### src/rtl/req_arbiter_8ch.sv
`default_nettype none
// ============================================================================
// Module   : req_arbiter_8ch
// Brief    : Single-owner arbiter, fixed-priority or round-robin, with
//            release-on-done, release-on-drop and optional hold timeout.
// Revision : 1.0  initial release
// ============================================================================
module req_arbiter_8ch #(
    parameter int NREQ     = 8,
    parameter int IDX_W    = 3,
    parameter int MAX_HOLD = 16
) (
    input  logic             clk,
    input  logic             rst,
    input  logic [NREQ-1:0]  req,
    input  logic             rr_mode,
    input  logic             done,
    output logic [NREQ-1:0]  gnt,
    output logic [IDX_W-1:0] gnt_idx,
    output logic             gnt_valid,
    output logic             timeout
);

    localparam int                c_CNT_W     = (MAX_HOLD > 1) ? $clog2(MAX_HOLD) : 1;
    localparam logic [c_CNT_W-1:0] c_HOLD_LAST = c_CNT_W'((MAX_HOLD > 0) ? MAX_HOLD - 1 : 0);
    localparam logic [NREQ-1:0]   c_ONE       = {{(NREQ-1){1'b0}}, 1'b1};

    typedef enum logic [0:0] {
        ST_IDLE  = 1'b0,
        ST_GRANT = 1'b1
    } state_t;

    state_t             r_state;
    logic [NREQ-1:0]    r_gnt;
    logic [IDX_W-1:0]   r_idx;
    logic               r_timeout;
    logic [IDX_W-1:0]   r_last;
    logic [c_CNT_W-1:0] r_hold;

    state_t             w_state_nxt;
    logic [NREQ-1:0]    w_gnt_nxt;
    logic [IDX_W-1:0]   w_idx_nxt;
    logic               w_timeout_nxt;
    logic [IDX_W-1:0]   w_last_nxt;
    logic [c_CNT_W-1:0] w_hold_nxt;

    logic [IDX_W-1:0]   w_fp_idx;
    logic [IDX_W-1:0]   w_rr_idx;
    logic               w_rr_hit;
    logic [IDX_W-1:0]   w_win_idx;
    logic               w_hold_exp;
    logic               w_owner_req;
    logic               w_release;

    // Fixed priority: ascending scan, so the highest set bit is written last.
    always_comb begin
        w_fp_idx = '0;
        for (int i = 0; i < NREQ; i++) begin
            if (req[i]) begin
                w_fp_idx = IDX_W'(i);
            end
        end
    end

    // Round-robin: scan from last_idx+1 upward; the previous owner comes last.
    always_comb begin
        logic [IDX_W-1:0] cand;
        w_rr_idx = '0;
        w_rr_hit = 1'b0;
        cand     = '0;
        for (int k = 1; k <= NREQ; k++) begin
            cand = r_last + IDX_W'(k);
            if (!w_rr_hit && req[cand]) begin
                w_rr_idx = cand;
                w_rr_hit = 1'b1;
            end
        end
    end

    assign w_win_idx   = rr_mode ? w_rr_idx : w_fp_idx;
    assign w_owner_req = req[r_idx];
    assign w_hold_exp  = (MAX_HOLD != 0) && (r_hold == c_HOLD_LAST);
    assign w_release   = done || !w_owner_req || w_hold_exp;

    always_comb begin
        w_state_nxt   = r_state;
        w_gnt_nxt     = r_gnt;
        w_idx_nxt     = r_idx;
        w_timeout_nxt = 1'b0;
        w_last_nxt    = r_last;
        w_hold_nxt    = r_hold;
        case (r_state)
            ST_IDLE: begin
                if (|req) begin
                    w_state_nxt = ST_GRANT;
                    w_gnt_nxt   = c_ONE << w_win_idx;
                    w_idx_nxt   = w_win_idx;
                    w_hold_nxt  = '0;
                end
            end
            ST_GRANT: begin
                if (w_release) begin
                    // Drop to IDLE for one bubble cycle before any new grant.
                    w_state_nxt   = ST_IDLE;
                    w_gnt_nxt     = '0;
                    w_last_nxt    = r_idx;
                    w_timeout_nxt = w_hold_exp && !done && w_owner_req;
                end else begin
                    w_hold_nxt = r_hold + c_CNT_W'(1);
                end
            end
            default: begin
                w_state_nxt = ST_IDLE;
                w_gnt_nxt   = '0;
            end
        endcase
    end

    always_ff @(posedge clk) begin
        if (rst) begin
            r_state   <= ST_IDLE;
            r_gnt     <= '0;
            r_idx     <= '0;
            r_timeout <= 1'b0;
            r_last    <= IDX_W'(NREQ - 1);
            r_hold    <= '0;
        end else begin
            r_state   <= w_state_nxt;
            r_gnt     <= w_gnt_nxt;
            r_idx     <= w_idx_nxt;
            r_timeout <= w_timeout_nxt;
            r_last    <= w_last_nxt;
            r_hold    <= w_hold_nxt;
        end
    end

    assign gnt       = r_gnt;
    assign gnt_idx   = r_idx;
    assign gnt_valid = |r_gnt;
    assign timeout   = r_timeout;

endmodule
`default_nettype wire

### config.mk
export PLATFORM = asap7
export DESIGN_NAME = req_arbiter_8ch
export DESIGN_NICKNAME = d
export VERILOG_FILES = /design/src/rtl/req_arbiter_8ch.sv
export SDC_FILE = /design/constraint.sdc
export NUM_CORES = 1
export LEC_CHECK = 0
export ABC_CLOCK_PERIOD_IN_PS = 390
export BUFFER_PORTS_ARGS = -buffer_cell BUFx4_ASAP7_75t_R
export CORE_ASPECT_RATIO = 0.7
export CORE_MARGIN = 1
export CORE_UTILIZATION = 35
export CORNER = BC
export DETAILED_ROUTE_END_ITERATION = 6
export GPL_ROUTABILITY_DRIVEN = 0
export PLACE_DENSITY = 0.53
export RECOVER_POWER = 100
export REMOVE_ABC_BUFFERS = 1
export SLEW_MARGIN = 20
export SYNTH_ARGS = -nofsm -noshare
export SYNTH_HDL_FRONTEND = slang
export SYNTH_SLANG_ARGS = --single-unit
### constraint.sdc
# times in ps, capacitances in fF
create_clock -name clk -period 390 [get_ports clk]
set_input_delay 39 -clock clk [delete_from_list [all_inputs] [get_ports clk]]
set_output_delay 39 -clock clk [all_outputs]
set_load 3 [all_outputs]
== After elaboration in Yosys (flattened, before gate mapping) ==
Index checks and enable logic that the tools add are counted.

* Memory bits (writable): 0
* Latch bits: 0
* Input bits: 12
* Memories: 0
* Output and inout bits: 13
* Flip-flop bits (word level): 20
* Logic and storage cells: 107
* Bits in read-only memories: 0

* Multiply operators: 0
* Multiplexer cells: 50
* Shift-type cells: 1
* Eq/ne operators: 4
* Divide/modulo/power cells: 0
* Order comparisons: 9
* Bitwise gates (word level): 2
* Reduce and logical (&&, ||, !) cells: 27
* Add/subtract/negate cells: 8

{| class="wikitable"
|+ Operator list
! kind !! count
|-
| $mux W3 || 13
|-
| $lt A3 B4 Y1 const B || 9
|-
| $bmux W1 S3 || 9
|-
| $mux W1 || 19
|-
| $mux W8 || 2
|-
| $pmux W8 S2 || 1
|-
| $reduce_or A8 Y1 || 2
|-
| $add A3 B3 Y3 const B || 4
|-
| $logic_and A1 B1 Y1 || 9
|-
| $logic_not A1 Y1 || 9
|-
| $mux W4 || 2
|-
| $pmux W4 S2 || 1
|-
| $reduce_and A2 Y1 || 4
|-
| $shl A1 B3 Y8 const A || 1
|-
| $add A3 B2 Y3 const B || 2
|-
| $add A4 B1 Y4 const B || 1
|-
| $eq A4 B4 Y1 const B || 1
|-
| $mux W2 || 2
|-
| $ne A2 B2 Y1 const B || 2
|-
| $add A3 B1 Y3 const B || 1
|-
| $reduce_or A3 Y1 || 1
|-
| $logic_or A1 B1 Y1 || 2
|-
| $ne A2 B1 Y1 const B || 1
|-
| $not A1 Y1 || 2
|-
| $pmux W1 S2 || 1
|}

== Depth between registers and ports, before layout ==
* Depth after elaboration: 29
* Mapped depth: 11

== Worst setup path after synthesis ==
Ideal clock, no wire load.

* Kind: register -> register
* From: reg r_last[0]
* To: reg r_gnt[6] (netlist: gnt[6])
* Stages on the path, launching flop included: 11
* Setup slack: 104.6 ps
* Buffers on the path: 1
* Arrival: 271.2 ps
* Data required time: 375.8 ps
* Path through: DFFHQNx1 > INVx1 > BUFx2 > OA211x2 > NOR3x1 > OR4x1 > OR5x1 > OA22x2 > AO21x2 > OR4x1 > AOI21x1

* Cells in the longest elaborated chain, start to end: 29
* Elaborated cells between the ends (all ways): 56
* Classes of those cells: add/sub: 7; shift: 1; mux: 34; reduce/logical: 14

{| class="wikitable"
|+ RTL lines
! element !! line !! text
|-
| start, declared || 37 || <nowiki>logic [IDX_W-1:0] r_last;</nowiki>
|-
| start signal, assigned || 125 || <nowiki>r_last <= IDX_W'(NREQ - 1);</nowiki>
|-
| start signal, assigned || 132 || <nowiki>r_last <= w_last_nxt;</nowiki>
|-
| $add A3 B1 Y3 || 72 || <nowiki>cand = r_last + IDX_W'(k);</nowiki>
|-
| $bmux W1 S3 || 73 || <nowiki>if (!w_rr_hit && req[cand]) begin</nowiki>
|-
| $mux W1 (not written as such) || 73 ||
|-
| $mux W1 || 73 ||
|-
| $logic_not A1 Y1 || 73 ||
|-
| $logic_and A1 B1 Y1 || 73 ||
|-
| $mux W1 || 73 ||
|-
| $logic_not A1 Y1 || 73 ||
|-
| [13 not listed] || - ||
|-
| $mux W1 || 73 ||
|-
| $logic_not A1 Y1 || 73 ||
|-
| $logic_and A1 B1 Y1 || 73 ||
|-
| $mux W3 * || 73 ||
|-
| $mux W3 * || 80 || <nowiki>assign w_win_idx = rr_mode ? w_rr_idx : w_fp_idx;</nowiki>
|-
| $shl A1 B3 Y8 * || 96 || <nowiki>w_gnt_nxt = c_ONE << w_win_idx;</nowiki>
|-
| $mux W8 * || 94 || <nowiki>if (|req) begin</nowiki>
|-
| $pmux W8 S2 * || 92 || <nowiki>case (r_state)</nowiki>
|-
| end signal, assigned || 129 || <nowiki>r_gnt <= w_gnt_nxt;</nowiki>
|-
| end, declared || 34 || <nowiki>logic [NREQ-1:0] r_gnt;</nowiki>
|}

Every way passes the cells marked *; elsewhere a longest branch is shown, timed or not. The select of a mux whose other input is x is not followed.
A chain may end at the register's enable or synchronous reset.

== Final worst setup path ==
* From: reg r_last[1]
* To: reg r_gnt[6] (netlist: gnt[6])

The elaborated chain is that of the path after synthesis.

==> results.toml <==
[run_status]
status = "complete, no violations"

[global_routing]
track_usage_pct = 6.47
grt_overflow_total = 0
grt_pass1_vias = 2235
grt_pass1_wl_um = 1110
grt_max_degree = 27

[cts]
cts_setup_buffers = 0
worstSkewPairLatency_ps = 39
clkSinkCount = 20
postCtsResizedCells = 0
cts_tree = "built"
cts-root-buf = "BUFx4"
cts_buffers = 3
hold_buffers = 0
cts_max_level = 1
clk_path_buf_depth = 2
path_clk_slew_ps = 18

[floorplan]
start_util_pct = 36.6
die-width_um = 13.3
core-area_sq_um = 84.9
die_h_um = 9.88
core.rowCount = 28
ios = 25
die-area_sq_um = 131

[power]
irDropWorstVdd_v = 0.00418
power_density_mw_per_mm2 = 11600
p_leak_nw = 22.2

[synthesis]
ys.flop_type = "DFFHQNx1"
yosysSeqAreaShare_pct = 18.8
yosys.cell_count.top_type = "INVx1"
ys_types = 37
syn-cell-area_sq_um = 31.1
synth_cells = 272
synth_area_leaders = "DFFHQNx1 (19%), OA211x2 (11%), OR3x1 (8.2%)"
synthTopCellsByCount = "INVx1 (31), OR3x1 (29), OA211x2 (28)"
synth_area_leader_cell = "DFFHQNx1"
ys_warn_count = 1
synth_seq_cells = 20
avgSynthCellArea_sq_um = 0.114
synth_top_area_share_pct = 18.8
synthArstFlopShare_pct = 0

[sta]
drv_slew = 0
setup_tns_ps = 0
slew_headroom_pct = 77.8
tightestPinTransition_ps = 71.1
setup_violations = 0
hold_viol = 0
timing.final.crit_period_ps = 340
fin_crit_sh_pct = 87.2
rsz0062_at_grt = "false"
clock.fmax_mhz = 2940
skew_ps = 1.67

[worst_setup_path]
slowest_delay_ps = 65
path_max_fanout = 26
cp_common_cell = "OR4x1"
arrival_ps = 371
crit_type = "flop to flop"
path_cells = "BUFx6f > NAND2x1 > OA211x2 > NOR3x1 > OR4x1 > OR5x1 > OA22x2 > AO21x1 > OR4x1 > AOI21x1"
cp.required_ps = 421
start_kind = "flop"
end_kind = "flop"
cp.buffers_inverters = 1
critical_path.slowest_cell = "DFFHQNx1"
crit_family = "simple AND/OR/NAND/NOR gates"

[routing]
drc = 0
routed-wl-m3_um = 278
ant_nets = 0
first_pass_iters = 3
vias_per_cell = 7.45
wirelength_um = 698
first_iter_violations = 85
wl_m4_um = 62
wl_per_cell_um = 2.02
drt-m2-wl_um = 348
num_vias = 2569

[place]
numPortBuffers = 24
dpl.hpwl_um = 570
postPlaceCellArea_sq_um = 34.1
dp.cells = 341

[cells_and_area]
stdcell_area_sq_um = 34.5
nFillCells = 438
diodes = 0
nets = 302
instances_no_fill = 345
areaGrowthSynthToFinish_pct = 11.0
final_layout_size_suffix_gt1_share_pct = 34.9
multi_input_area_sq_um = 22.5
ff_latch_area_sq_um = 5.83

[flow_run]
drv_cap = 0

[hold_path]
hp-class = "input port to flop"
-- metrics by stage --
step	hold slack, ps	worst slack, ps	power [mW]	utilization [%]
after global routing	17.4	43.4	0.413	40.6
after detailed placement	43.7	58.9	0.355	40.2
after CTS	16.7	59.7	0.400	40.6
after floorplan	33.7	35.0	0.311	-
final	16.8	49.9	0.399	40.6
after global placement	44.2	59.3	0.357	40.2
-- cell families after synthesis --
group	after synthesis	synth area share, %
buf+inv	46	8.87
compound gates	80	31.0
xor+xnor	8	4.13
simple gates	118	37.2
flops	20	18.8
-- power breakdown --
| part | total [mW] | internal, mW | switching [mW] |
|---|---|---|---|
| Clock | 0.0463 | 0.0199 | 0.0264 |
| Sequential | 0.0992 | 0.0892 | 0.00995 |
| Combinational | 0.254 | 0.123 | 0.131 |
-- area by class of cell --
class / count / share of cell area (%)
Multi-Input combinational cell: 206 / 65.1
Sequential cell: 20 / 16.9
Timing Repair Buffer: 27 / 8.03
Tap cell: 56 / 4.73
Inverter: 32 / 4.10
Clock buffer: 3 / 0.888
Clock inverter: 1 / 0.211
-- sequential cells by signal, indices dropped and copies added, names as in the netlist --
name,flops
gnt,8
gnt_idx,3
r_hold,4
r_last,3
r_state,1
timeout,1
-- cell usage in the layout, fill, tap and decap left out, types with 2 or more instances in the layout --
cell and count:
AO22x1 2, NOR3x1 9, XNOR2x2 6, AO221x1 2, OR2x2 5, OAI21x1 3, AOI21x1 6, AND5x1 2
OA21x2 10, NOR2x1 8, BUFx4 27, OR4x1 10, AO21x1 18, AND3x2 2, AND2x2 8, XOR2x2 2
OR3x1 29, AND3x1 7, NAND2x1 24, OA211x2 28, OR5x1 2, DFFHQNx1 20, AOI211x1 4, AND4x1 9
AO211x2 5, BUFx3 2, INVx1 31
-- layer usage --
| layer | vias to the layer above | part of all wire (%) | track usage [%] |
|---|---|---|---|
| M7 | - | 0 | 0 |
| M6 | 0 | 0 | 0 |
| M5 | 0 | 1.1 | 0.832 |
| M4 | 9 | 8.9 | 1.95 |
| M3 | 133 | 40 | 10.0 |
| M2 | 1399 | 50 | 18.7 |
| M1 | 1028 | - | - |
-- worst reg2reg max path, stage delays in order, from the launching register on --
cell and delay [ps]:
DFFHQNx1 65, BUFx6f 32, NAND2x1 21, OA211x2 28, NOR3x1 16, OR4x1 39
OR5x1 43, OA22x2 23, AO21x1 25, OR4x1 31, AOI21x1 10
-- worst paths after layout --
kind	start	slack [ps]	to	cells after the start
worst max-delay path	r_last[1]$_SDFFE_PP1P_	50	gnt[6]$_SDFFE_PP0P_	10
worst min-delay path	rst	17	r_hold[2]$_SDFFE_PP0P_	2
worst max register to register	r_last[1]$_SDFFE_PP1P_	50	gnt[6]$_SDFFE_PP0P_	10
worst min register to register	r_hold[3]$_SDFFE_PP0P_	44	r_hold[3]$_SDFFE_PP0P_	1
No activity file was read; power rests on OpenSTA's default activity.
